<file path="src/rtl/arb_bus_ctrl_if.sv">
// Bus bundle between the burst controller, its four masters/arbiter and the shared slave.
// The master modport is the controller's view; the slave modport is the environment's view.
interface arb_bus_ctrl_if #(
    parameter int DATA_W = 8,
    parameter int LEN_W  = 4
);
    logic                  gnt3;
    logic                  gnt2;
    logic                  gnt1;
    logic                  gnt0;
    logic [4*LEN_W-1:0]    m_len;
    logic [4*DATA_W-1:0]   m_data;
    logic [3:0]            m_ack;
    logic [3:0]            m_done;
    logic [3:0]            m_abort;
    logic                  s_valid;
    logic                  s_ready;
    logic [DATA_W-1:0]     s_data;
    logic [1:0]            s_id;
    logic                  s_last;

    modport master (
        input  gnt3, gnt2, gnt1, gnt0,
        input  m_len, m_data,
        output m_ack, m_done, m_abort,
        output s_valid, s_data, s_id, s_last,
        input  s_ready
    );

    modport slave (
        output gnt3, gnt2, gnt1, gnt0,
        output m_len, m_data,
        input  m_ack, m_done, m_abort,
        input  s_valid, s_data, s_id, s_last,
        output s_ready
    );
endinterface

</file>
<file path="src/rtl/arb_bus_ctrl.sv">
// Burst controller fed by a 4-way arbiter's registered grants: moves the granted
// master's len+1 beats onto a shared valid/ready slave bus and reports ack/done/abort.
module arb_bus_ctrl #(
    parameter int DATA_W = 8,
    parameter int LEN_W  = 4
) (
    input  logic                  clk,
    input  logic                  rst,
    arb_bus_ctrl_if.master        bus,
    output logic                  busy,
    output logic                  gnt_err
);

    typedef enum logic [1:0] {
        IDLE    = 2'd0,
        XFER    = 2'd1,
        DONE    = 2'd2,
        RELEASE = 2'd3
    } state_t;

    state_t             state;
    logic [1:0]         id;
    logic [LEN_W-1:0]   cnt;
    logic               s_valid_q;
    logic [3:0]         done_q;
    logic [3:0]         abort_q;

    logic [3:0]         gnt;
    logic [1:0]         gnt_idx;
    logic               gnt_any;
    logic               gnt_multi;
    logic               gnt_single;
    logic               own_gnt;
    logic               beat;
    logic [LEN_W-1:0]   sel_len;

    assign gnt        = {bus.gnt3, bus.gnt2, bus.gnt1, bus.gnt0};
    assign gnt_any    = (gnt != 4'd0);
    assign gnt_multi  = ((gnt & (gnt - 4'd1)) != 4'd0);
    assign gnt_single = gnt_any && !gnt_multi;
    assign own_gnt    = gnt[id];
    assign sel_len    = bus.m_len[int'(gnt_idx)*LEN_W +: LEN_W];

    // A beat is only taken while the owner still holds its grant; a lost grant wins.
    assign beat = (state == XFER) && own_gnt && bus.s_ready;

    // NOTE: every always_comb output gets a default first so no path leaves it unassigned (no latch).
    always_comb begin
        gnt_idx = 2'd0;
        for (int k = 0; k < 4; k++) begin
            if (gnt[k]) gnt_idx = 2'(k);
        end
    end

    always_comb begin
        bus.m_ack = 4'd0;
        if (beat) bus.m_ack[id] = 1'b1;
    end

    assign bus.s_valid = s_valid_q;
    assign bus.s_id    = id;
    assign bus.s_data  = s_valid_q ? bus.m_data[int'(id)*DATA_W +: DATA_W] : '0;
    assign bus.s_last  = (state == XFER) && (cnt == '0);
    assign bus.m_done  = done_q;
    assign bus.m_abort = abort_q;

    // NOTE: sequential state uses non-blocking assignments so every register samples pre-edge values.
    always_ff @(posedge clk) begin
        if (rst) begin
            state     <= IDLE;
            id        <= 2'd0;
            cnt       <= '0;
            s_valid_q <= 1'b0;
            busy      <= 1'b0;
            done_q    <= 4'd0;
            abort_q   <= 4'd0;
            gnt_err   <= 1'b0;
        end else begin
            done_q  <= 4'd0;
            abort_q <= 4'd0;
            if (gnt_multi) gnt_err <= 1'b1;

            case (state)
                IDLE: begin
                    if (gnt_single) begin
                        id        <= gnt_idx;
                        cnt       <= sel_len;
                        state     <= XFER;
                        s_valid_q <= 1'b1;
                        busy      <= 1'b1;
                    end
                end

                XFER: begin
                    if (!own_gnt) begin
                        abort_q[id] <= 1'b1;
                        state       <= IDLE;
                        s_valid_q   <= 1'b0;
                        busy        <= 1'b0;
                    end else if (bus.s_ready) begin
                        if (cnt == '0) begin
                            done_q[id] <= 1'b1;
                            state      <= DONE;
                            s_valid_q  <= 1'b0;
                        end else begin
                            cnt <= cnt - 1'b1;
                        end
                    end
                end

                DONE: begin
                    state <= RELEASE;
                end

                // Hold off until the finished master's stale grant is gone.
                RELEASE: begin
                    if (!own_gnt) begin
                        state <= IDLE;
                        busy  <= 1'b0;
                    end
                end

                default: begin
                    state     <= IDLE;
                    s_valid_q <= 1'b0;
                    busy      <= 1'b0;
                end
            endcase
        end
    end

endmodule

</file>
<file path="src/flat_wrapper.sv">
// flat-port wrapper written by rule: the top's interface ports become plain ports
module arb_bus_ctrl_flat 
#(
    parameter int DATA_W = 8,
    parameter int LEN_W  = 4
)
  (clk, rst, busy, gnt_err, bus_gnt3, bus_gnt2, bus_gnt1, bus_gnt0, bus_m_len, bus_m_data, bus_m_ack, bus_m_done, bus_m_abort, bus_s_valid, bus_s_data, bus_s_id, bus_s_last, bus_s_ready);
  arb_bus_ctrl_if #(.DATA_W(DATA_W), .LEN_W(LEN_W)) bus_i ();
  input  logic clk;
  input  logic rst;
  output logic busy;
  output logic gnt_err;
  input wire logic [$bits(bus_i.gnt3)-1:0] bus_gnt3;
  input wire logic [$bits(bus_i.gnt2)-1:0] bus_gnt2;
  input wire logic [$bits(bus_i.gnt1)-1:0] bus_gnt1;
  input wire logic [$bits(bus_i.gnt0)-1:0] bus_gnt0;
  input wire logic [$bits(bus_i.m_len)-1:0] bus_m_len;
  input wire logic [$bits(bus_i.m_data)-1:0] bus_m_data;
  output wire logic [$bits(bus_i.m_ack)-1:0] bus_m_ack;
  output wire logic [$bits(bus_i.m_done)-1:0] bus_m_done;
  output wire logic [$bits(bus_i.m_abort)-1:0] bus_m_abort;
  output wire logic [$bits(bus_i.s_valid)-1:0] bus_s_valid;
  output wire logic [$bits(bus_i.s_data)-1:0] bus_s_data;
  output wire logic [$bits(bus_i.s_id)-1:0] bus_s_id;
  output wire logic [$bits(bus_i.s_last)-1:0] bus_s_last;
  input wire logic [$bits(bus_i.s_ready)-1:0] bus_s_ready;
  assign bus_i.gnt3 = bus_gnt3;
  assign bus_i.gnt2 = bus_gnt2;
  assign bus_i.gnt1 = bus_gnt1;
  assign bus_i.gnt0 = bus_gnt0;
  assign bus_i.m_len = bus_m_len;
  assign bus_i.m_data = bus_m_data;
  assign bus_m_ack = bus_i.m_ack;
  assign bus_m_done = bus_i.m_done;
  assign bus_m_abort = bus_i.m_abort;
  assign bus_s_valid = bus_i.s_valid;
  assign bus_s_data = bus_i.s_data;
  assign bus_s_id = bus_i.s_id;
  assign bus_s_last = bus_i.s_last;
  assign bus_i.s_ready = bus_s_ready;
  arb_bus_ctrl #(.DATA_W(DATA_W), .LEN_W(LEN_W)) u_core (.clk(clk), .rst(rst), .bus(bus_i), .busy(busy), .gnt_err(gnt_err));
endmodule
</file>
<file path="config.mk">
export PLATFORM = asap7
export DESIGN_NAME = arb_bus_ctrl_flat
export DESIGN_NICKNAME = d
export VERILOG_FILES = /design/src/rtl/arb_bus_ctrl_if.sv /design/src/rtl/arb_bus_ctrl.sv /design/src/flat_wrapper.sv
export SDC_FILE = /design/constraint.sdc
export NUM_CORES = 1
export LEC_CHECK = 0
export BUFFER_PORTS_ARGS = -buffer_cell BUFx2_ASAP7_75t_R
export CORE_UTILIZATION = 25
export CORNER = TC
export CTS_BUF_LIST = BUFx16f_ASAP7_75t_R
export DETAILED_ROUTE_END_ITERATION = 8
export PLACE_DENSITY_LB_ADDON = 0.05
export SYNTH_ARGS = -nofsm -noshare
export SYNTH_HDL_FRONTEND = slang
export SYNTH_SLANG_ARGS = --single-unit
</file>
<file path="constraint.sdc">
# times in ps, capacitances in fF
create_clock -name clk -period 270 [get_ports clk]
set_clock_uncertainty 5 [all_clocks]
set_input_delay 54 -clock clk [delete_from_list [all_inputs] [get_ports clk]]
set_output_delay 54 -clock clk [all_outputs]
set_load 5 [all_outputs]
</file>
<file path="asap7_excerpts/config.mk">
# Some lines of asap7/config.mk
# A value set with ?= is a default, which the design's own settings replace.
export DONT_USE_CELLS          = *x1p*_ASAP7* *xp*_ASAP7*
export DONT_USE_CELLS          += SDF* ICG*
export PLACE_DENSITY ?= 0.60
export MIN_ROUTING_LAYER       ?= M2
export MIN_CLK_ROUTING_LAYER   ?= M4
export MAX_ROUTING_LAYER       ?= M7
</file>
<file path="asap7_excerpts/tech.lef">
# Some lines of asap7/lef/asap7_tech_1x_201209.lef
LAYER M2
  TYPE ROUTING ;
  DIRECTION HORIZONTAL ;
  WIDTH 0.018 ;
  PITCH 0.045 0.036 ;
END M2
LAYER M3
  TYPE ROUTING ;
  DIRECTION VERTICAL ;
  PITCH 0.036 ;
  WIDTH 0.018 ;
END M3
LAYER M4
  TYPE ROUTING ;
  DIRECTION HORIZONTAL ;
  PITCH 0.048 ;
  WIDTH 0.024 ;
END M4
LAYER M5
  TYPE ROUTING ;
  DIRECTION VERTICAL ;
  PITCH 0.048 ;
  WIDTH 0.024 ;
END M5
LAYER M6
  TYPE ROUTING ;
  DIRECTION HORIZONTAL ;
  PITCH 0.064 ;
  WIDTH 0.032 ;
END M6
LAYER M7
  TYPE ROUTING ;
  DIRECTION VERTICAL ;
  PITCH 0.064 ;
  WIDTH 0.032 ;
  TYPE ROUTING ;
  DIRECTION VERTICAL ;
END M7
# Some lines of asap7/lef/asap7sc7p5t_28_R_1x_220121a.lef
SITE asap7sc7p5t
  CLASS CORE ;
  SIZE 0.054 BY 0.270 ;
END asap7sc7p5t
</file>
<file path="asap7_excerpts/setRC.tcl">
# Some lines of asap7/setRC.tcl
# kohm/um and fF/um, for estimates until the routed wires are extracted.
set_layer_rc -layer M2 -resistance 4.62311E-02 -capacitance 1.84542E-01
set_layer_rc -layer M3 -resistance 3.63251E-02 -capacitance 1.53955E-01
set_layer_rc -layer M4 -resistance 2.03083E-02 -capacitance 1.89434E-01
set_layer_rc -layer M5 -resistance 1.93005E-02 -capacitance 1.71593E-01
set_layer_rc -layer M6 -resistance 1.18619E-02 -capacitance 1.76146E-01
set_layer_rc -layer M7 -resistance 1.25311E-02 -capacitance 1.47030E-01
set_wire_rc -signal -resistance 3.23151E-02 -capacitance 1.73323E-01
set_wire_rc -clock -resistance 5.13971E-02 -capacitance 1.44549E-01
</file>
<file path="asap7_excerpts/cells.lib">
/* Excerpt of the cell library that the flow read, with its values unchanged. It holds, for a
   selection of cell families, the type with the most instances after synthesis. Some cells of the
   worst setup path after synthesis are included. Some of that path's arcs have their delay table,
   in full. Units and nominal conditions, the same in each file, are given once. Everything else is
   left out. */
/* asap7/lib/NLDM/asap7sc7p5t_AO_RVT_TT_nldm_211120.lib.gz */
library (asap7sc7p5t_AO_RVT_TT_nldm_211120) {
  delay_model : table_lookup;
  capacitive_load_unit (1,ff);
  leakage_power_unit : "1pW";
  time_unit : "1ps";
  voltage_unit : "1V";
  nom_temperature : 25;
  nom_voltage : 0.7;
  operating_conditions (PVT_0P7V_25C) {
    process : 1;
    temperature : 25;
    voltage : 0.7;
  }
  cell (AO21x1_ASAP7_75t_R) {
    area : 0.08748;
    leakage_power () {
      value : 121.333;
    }
    pin (Y) {
      direction : output;
      function : "(A1 * A2) + (B)";
    }
    pin (A1) {
      direction : input;
      capacitance : 0.556025;
    }
    pin (A2) {
      direction : input;
      capacitance : 0.57002;
    }
    pin (B) {
      direction : input;
      capacitance : 0.570737;
    }
  }
}
/* asap7/lib/NLDM/asap7sc7p5t_INVBUF_RVT_TT_nldm_220122.lib.gz */
library (asap7sc7p5t_INVBUF_RVT_TT_nldm_211120) {
  lu_table_template (delay_template_7x7_x1) {
    variable_1 : input_net_transition;
    variable_2 : total_output_net_capacitance;
  }
  cell (BUFx6f_ASAP7_75t_R) {
    area : 0.1458;
    pin (Y) {
      direction : output;
      function : "A";
      timing () {
        related_pin : "A";
        timing_sense : positive_unate;
        timing_type : combinational;
        cell_fall (delay_template_7x7_x1) {
          index_1 ("5, 10, 20, 40, 80, 160, 320");
          index_2 ("2.88, 5.76, 11.52, 23.04, 46.08, 92.16, 184.32");
          values ( \
            "15.8558, 18.1043, 21.8641, 28.5753, 41.4033, 66.7055, 117.228", \
            "17.6858, 19.9362, 23.7036, 30.4251, 43.2495, 68.5685, 119.083", \
            "21.2604, 23.4789, 27.2467, 33.9522, 46.7578, 72.028, 122.543", \
            "27.2737, 29.6023, 33.501, 40.2615, 53.0502, 78.4474, 128.971", \
            "35.5785, 38.1133, 42.1747, 49.1103, 61.9839, 87.2891, 137.748", \
            "46.8189, 49.6562, 54.0969, 61.3466, 74.2953, 99.6163, 150.213", \
            "62.2754, 65.5446, 70.569, 78.3292, 91.6669, 116.761, 167" \
          );
        }
      }
    }
    pin (A) {
      direction : input;
      capacitance : 1.20287;
    }
  }
  cell (INVx1_ASAP7_75t_R) {
    area : 0.04374;
    leakage_power () {
      value : 51.1588;
    }
    pin (Y) {
      direction : output;
      function : "!A";
    }
    pin (A) {
      direction : input;
      capacitance : 0.619928;
    }
  }
}
/* asap7/lib/NLDM/asap7sc7p5t_SIMPLE_RVT_TT_nldm_211120.lib.gz */
library (asap7sc7p5t_SIMPLE_RVT_TT_nldm_211120) {
  lu_table_template (delay_template_7x7_x1) {
    variable_1 : input_net_transition;
    variable_2 : total_output_net_capacitance;
  }
  cell (AND2x2_ASAP7_75t_R) {
    area : 0.08748;
    leakage_power () {
      value : 149.786;
    }
    pin (Y) {
      direction : output;
      function : "(A * B)";
    }
    pin (A) {
      direction : input;
      capacitance : 0.483326;
    }
    pin (B) {
      direction : input;
      capacitance : 0.526322;
    }
  }
  cell (NOR2x2_ASAP7_75t_R) {
    area : 0.1458;
    pin (Y) {
      direction : output;
      function : "(!A * !B)";
      timing () {
        related_pin : "B";
        timing_sense : negative_unate;
        timing_type : combinational;
        cell_rise (delay_template_7x7_x1) {
          index_1 ("5, 10, 20, 40, 80, 160, 320");
          index_2 ("1.44, 2.88, 5.76, 11.52, 23.04, 46.08, 92.16");
          values ( \
            "8.34589, 11.2507, 17.0118, 28.2723, 50.7796, 95.738, 185.601", \
            "9.89096, 12.8734, 18.6496, 29.9308, 52.5435, 97.4514, 187.264", \
            "12.4282, 16.01, 21.7877, 33.1574, 55.6265, 100.49, 190.381", \
            "15.8227, 20.4957, 27.949, 39.6375, 62.1807, 107.256, 196.874", \
            "20.1114, 26.5314, 36.6688, 52.0416, 75.9927, 120.925, 210.315", \
            "25.5267, 34.1195, 47.5992, 68.4126, 100.217, 147.987, 238.288", \
            "32.1251, 43.3743, 61.5303, 89.5269, 132.023, 196.224, 293.337" \
          );
        }
      }
    }
    pin (A) {
      direction : input;
      capacitance : 1.93079;
    }
    pin (B) {
      direction : input;
      capacitance : 2.05083;
    }
  }
}
</file>
# == After elaboration in Yosys (flattened, before gate mapping) ==
# Index checks and enable logic that the tools add are counted.
# classes
n_addsub,2
order_cmp,2
eq_ne,11
shifts,2
mux,27
n_bitwise,5
reduce_logical,20
# op_table
operator,count
32-bit by 6-bit variable part select with 8-bit output,1
4-bit two-way mux,5
16-bit by 5-bit variable part select with 4-bit output,1
2-bit two-way mux,7
1-bit two-way mux,8
8-bit two-way mux,1
2-bit inequality test (second input constant),4
2-bit one-hot mux with 4 select lines,1
4-bit one-hot mux with 2 select lines,1
4-bit AND reduction,2
4-bit nonzero test,2
4-bit by 1-bit subtractor with 4-bit output (second input constant),2
3-bit inequality test (second input constant),2
1-bit logical AND,5
5-bit AND reduction,1
5-bit OR reduction,1
4-bit bitwise AND,1
2-bit equality test (second input constant),2
4-bit logical NOT,1
2-bit by 1-bit inequality test with 1-bit output (second input constant),2
1-bit NOT,4
1-bit one-hot mux with 2 select lines,2
2-bit nonzero test,2
2-bit by 3-bit < comparator with 1-bit output (second input constant),1
10 further kinds,10
# totals
reg_bits,19
input_bits,55
elab_cells,77

# == Longest topological paths before layout ==
# logic_depth
word_depth,7
ltp_mapped,7
mapped_depth_nobuf,5

# == Least setup slack after synthesis ==
# No wires, ideal clock.
# synth_path
path_type,register -> output
from,"register u_core.id[0], in the netlist u_core.bus.s_id[0]"
to,output bus_m_ack[0]
arrival_time_ps,235.4
setup_slack_ps,-24.4
path_stages_with_launch,7
n_path_buf,1
path_cell_list,DFFHQNx1 INVx2 OA211x2 BUFx6f NOR2x2 AND3x1 AND3x1
# synth_via
elab_chain_cells,5
# synth_rtl
item,line_no,source
"start, declared",arb_bus_ctrl.sv:22,logic [1:0] id;
"start signal, assigned",arb_bus_ctrl.sv:86,id <= gnt_idx;
"2-bit by 3-bit < comparator with 1-bit output (not written as such), or another cell as far along",arb_bus_ctrl.sv:57,if (beat) bus.m_ack[id] = 1'b1;
1-bit logical AND (not written as such) or 1-bit two-way mux (tied branches),"arb_bus_ctrl.sv:57, arb_bus_ctrl.sv:41",
1-bit two-way mux (not written as such) or 1-bit logical AND (tied branches),"arb_bus_ctrl.sv:57, arb_bus_ctrl.sv:45",
1-bit demux with 2-bit select or 1-bit logical AND (tied branches),"arb_bus_ctrl.sv:57, arb_bus_ctrl.sv:45",
4-bit two-way mux *,arb_bus_ctrl.sv:57,
"end, declared",flat_wrapper.sv:19,output wire logic [$bits(bus_i.m_ack)-1:0] bus_m_ack;
# Mark *: on every way between the ends. The rest lies on a longest branch, timed or not. The select of a mux whose other input is x is not followed.

# == Worst setup path in the final report ==
# layout_path
from,"register u_core.id[1], in the netlist u_core.bus.s_id[1]"
to,output bus_m_ack[1]
# Same word-level chain as after synthesis.

# == Use of the excerpt's cells after synthesis ==
# synth_cells_by_type
lib_cell,count,total_area_um2
INVx1,27,1.181
AND2x2,24,2.100
AO21x1,23,2.012
BUFx6f,4,0.583
NOR2x2,1,0.146
types not in the excerpt (31),136,17.802
all cells,215,23.824

# == Worst setup path after synthesis, arc by arc ==
# No wires, ideal clock.
# synth_path_start
path_type,register -> output
launch_clock_arrival_ps,0.0
# synth_arcs
lib_cell,arc,edge_in_out,input_transition_ps,fanout,load_cap_fF,cell_delay_ps,out_arrival_ps
DFFHQNx1,CLK->QN,rise->rise,0.0,8,4.61,66.0,66.0
INVx2,A->Y,rise->fall,51.3,5,2.39,17.1,83.1
OA211x2,C->Y,fall->fall,19.1,1,1.20,41.1,124.2
BUFx6f,A->Y,fall->fall,14.8,6,5.79,21.6,145.8
NOR2x2,B->Y,fall->rise,11.3,4,2.20,11.8,157.7
AND3x1,C->Y,rise->rise,15.0,4,2.14,32.0,189.7
AND3x1,C->Y,rise->rise,24.7,1,5.00,45.6,235.4
# synth_capture
arrival_time_ps,235.4
required_ps,211.0
setup_slack_ps,-24.4

==> results.toml <==
[outcome]
status = "finished, violations left"
violations = "setup timing"

[setup_path]
r2r_slack_ps = 3
crit_required_ps = 211
cp.arrival_ps = 262
crit_path_end = "bus_m_ack[1]"
rr_worst_depth = 7
end_kind = "output port"
r2r-start = "u_core.bus.s_id[1]"
critPathLaunch = "u_core.bus.s_id[1]"
timing.rr.end = "u_core.cnt[2]"
worst-setup-path-type = "flip-flop to output port"
critPathMaxFanout = 5
startpoint_type = "flip-flop"

[pwr]
pwr-share-clk_pct = 30.5
intPower_mw = 0.259
power.share.combinational_pct = 43.5
swShare_pct = 30.3
power.leakage_nw = 37.0
seq_power_share_pct = 26.0
finalPower_mw = 0.371
power_density_nw_per_um2 = 10300
switchingPower_mw = 0.113
ir_drop_uv = 2330

[placement]
portBuffers = 80
dpl_cell_area_sq_um = 33.4
dp.cells = 381
hpwlAfterDp_um = 550
finalWeightedCongestion = 0.528

[global_route]
grtUsageTotal_pct = 5.88
grt_overflow = 0
grt_start_max_net_pins = 16
grt_pass1_vias = 2276
grt_pass1_wl_um = 1060

[run]
drv_cap = 0

[cts]
ctsLongestPathBuffers = 2
cts_hold_buf = 0
root_buffer = "BUFx16f"
clock-sinks = 19
clk_pin_slew_ps = 11
htreeDepth = 1
clk_latency_ps = 37
cts_tree = "built"
numCtsBuffers = 3

[floorplan]
die_area_sq_um = 138
row_count = 35
ios = 81
core_area_sq_um = 91.9
die_w_um = 11.8
die_h_um = 11.8
initial_core_util_pct = 25.9

[synthesis]
syn_nets = 270
synth-async-reset-ratio_pct = 0
yosysWarnings = 1
syn_area_per_cell_sq_um = 0.111
ys_types = 36
yosysSeqAreaShare_pct = 23.3
synth_area_sq_um = 23.8
synth-seq-cells = 19
netlist_instances = 215
synth_ff_type = "DFFHQNx1"

[final_layout]
post-route-cell-area_sq_um = 36.1
area_growth_pct = 51.5
drive_gt1_share_pct = 61.1
fill_cells = 499
diodes = 0
fin_cells = 391
nNetsFinal = 377

[route]
drcViolationCount = 0
ant_nets = 0
wl_per_cell_um = 1.70
firstDrtPassIters = 2
via_per_inst = 5.83
vias = 2279
wl_um = 666
first_iter_violations = 34

[sta]
finalCriticalPeriod_ps = 321
finalSetupViolations = 12
finalCritPeriodShare_pct = 119
relSlewSlack_pct = 82.2
setup_slack_ps = -51.2
maxSlewViolCount = 0
rsz0062_at_grt = "true"
finalHoldViolCount = 0
worst_pin_slew_ps = 57.0
fmax_mhz = 3110

[worst_hold_path]
hold_path_class = "input port to flip-flop"
==> through the flow <==
stage | setup TNS (ps) | hold WS [ps] | util [%] | setup slack, ps
5_1_grt | -681 | 35.5 | 39.3 | -59.2
3_3_place_gp | -232 | 58.8 | 36.4 | -23.1
4_1_cts | -607 | 34.2 | 39.0 | -53.6
6_report | -581 | 34.0 | 39.3 | -51.2
3_5_place_dp | -252 | 58.3 | 36.4 | -25.9
2_1_floorplan | -31.6 | 53.7 | - | -8.66
==> cells by family (layout without fill, tap and decap cells) <==
family | after synthesis | in the layout | synth area share (%)
AND/OR/NAND/NOR | 90 | 90 | 35.1
XOR/XNOR | 1 | 1 | 0.734
AO/OA/AOI/OAI | 59 | 59 | 28.4
buffers and inverters | 45 | 151 | 12.0
adder cells (fa/ha/maj) | 1 | 1 | 0.551
flip-flops | 19 | 19 | 23.3
==> power by group through the flow <==
| stage | combinational (mW) | clock (mW) | sequential (mW) |
|---|---|---|---|
| final | 0.162 | 0.113 | 0.0964 |
| after floorplan | 0.108 | 0 | 0.0990 |
| after CTS | 0.159 | 0.115 | 0.0964 |
| after global routing | 0.170 | 0.118 | 0.0967 |
| after detailed placement | 0.148 | 0 | 0.0993 |
| after global placement | 0.149 | 0 | 0.0993 |
==> cells in the mapped netlist (3+ instances only) <==
cell | number | area [sq um]
BUFx6f | 4 | 0.583
INVx1 | 27 | 1.18
NOR2x1 | 5 | 0.437
BUFx2 | 9 | 0.656
AO32x1 | 3 | 0.350
AND3x1 | 18 | 1.57
AO21x1 | 23 | 2.01
OR2x2 | 12 | 1.05
AND2x2 | 24 | 2.10
OR4x1 | 7 | 0.714
OA21x2 | 5 | 0.510
NAND2x1 | 7 | 0.612
OR3x1 | 8 | 0.700
DFFHQNx1 | 19 | 5.54
OA211x2 | 17 | 1.98
==> layout make-up <==
cell class	count	area, sq um	share of cell area [%]
multi-input combinational	151	16.0	44.3
tap	70	2.04	5.65
clock buffer	3	0.962	2.67
sequential	19	5.54	15.3
clock inverter	1	0.0583	0.162
timing repair buffer	118	10.2	28.2
inverter	29	1.30	3.59
==> critical path, cell delays in order, from the launching register on <==
cell and delay, ps:
DFFHQNx1 56, BUFx6f 24, NAND2x1 9, OA211x2 41
NOR2x2 17, AND3x4 31, AND3x4 28, BUFx6f 18
==> flip-flops by register name, summed over array words and instances (netlist names) <==
signal / cells
u_core.bus.m_abort: 4
u_core.bus.m_done: 4
u_core.cnt: 4
u_core.bus.s_id: 2
u_core.state: 2
u_core.bus.s_valid: 1
u_core.busy: 1
u_core.gnt_err: 1
==> cell usage in the layout, fill, tap and decap left out, drive strengths merged, types with 8 or more instances in the layout <==
cell    count
OA211      17
OR3         8
AND3       20
AND2       24
BUF       121
OR2        12
INV        30
DFFHQN     19
AO21       23
==> repair_timing <==
action	4_1_cts	5_1_grt
resized for setup	39	4
pin swaps	13	9
endpoints found under the setup margin	14	14
setup buffers	4	3
==> metal layers <==
| metal | up-vias | routed length (um) | global-route usage, % | part of all wire, % |
|---|---|---|---|---|
| M1 | 956 | - | - | - |
| M5 | 0 | 55 | 2.42 | 8.3 |
| M3 | 109 | 304 | 11.5 | 46 |
| M6 | 0 | 0 | 0 | 0 |
| M4 | 56 | 38 | 2.02 | 5.7 |
| M2 | 1158 | 267 | 12.8 | 40 |
| M7 | - | 0 | 0 | 0 |
==> worst min-delay path by stage <==
stage / cells after the start / start / end / slack [ps]
floorplan: 1 / u_core.cnt[2] / u_core.cnt[2] / 54
global placement: 1 / u_core.cnt[2] / u_core.cnt[2] / 59
detailed placement: 1 / u_core.cnt[2] / u_core.cnt[2] / 58
CTS: 2 / rst / u_core.state[1] / 34
global route: 2 / rst / u_core.state[1] / 35
finish: 2 / rst / u_core.state[1] / 34
No activity file was read; power rests on OpenSTA's default activity.
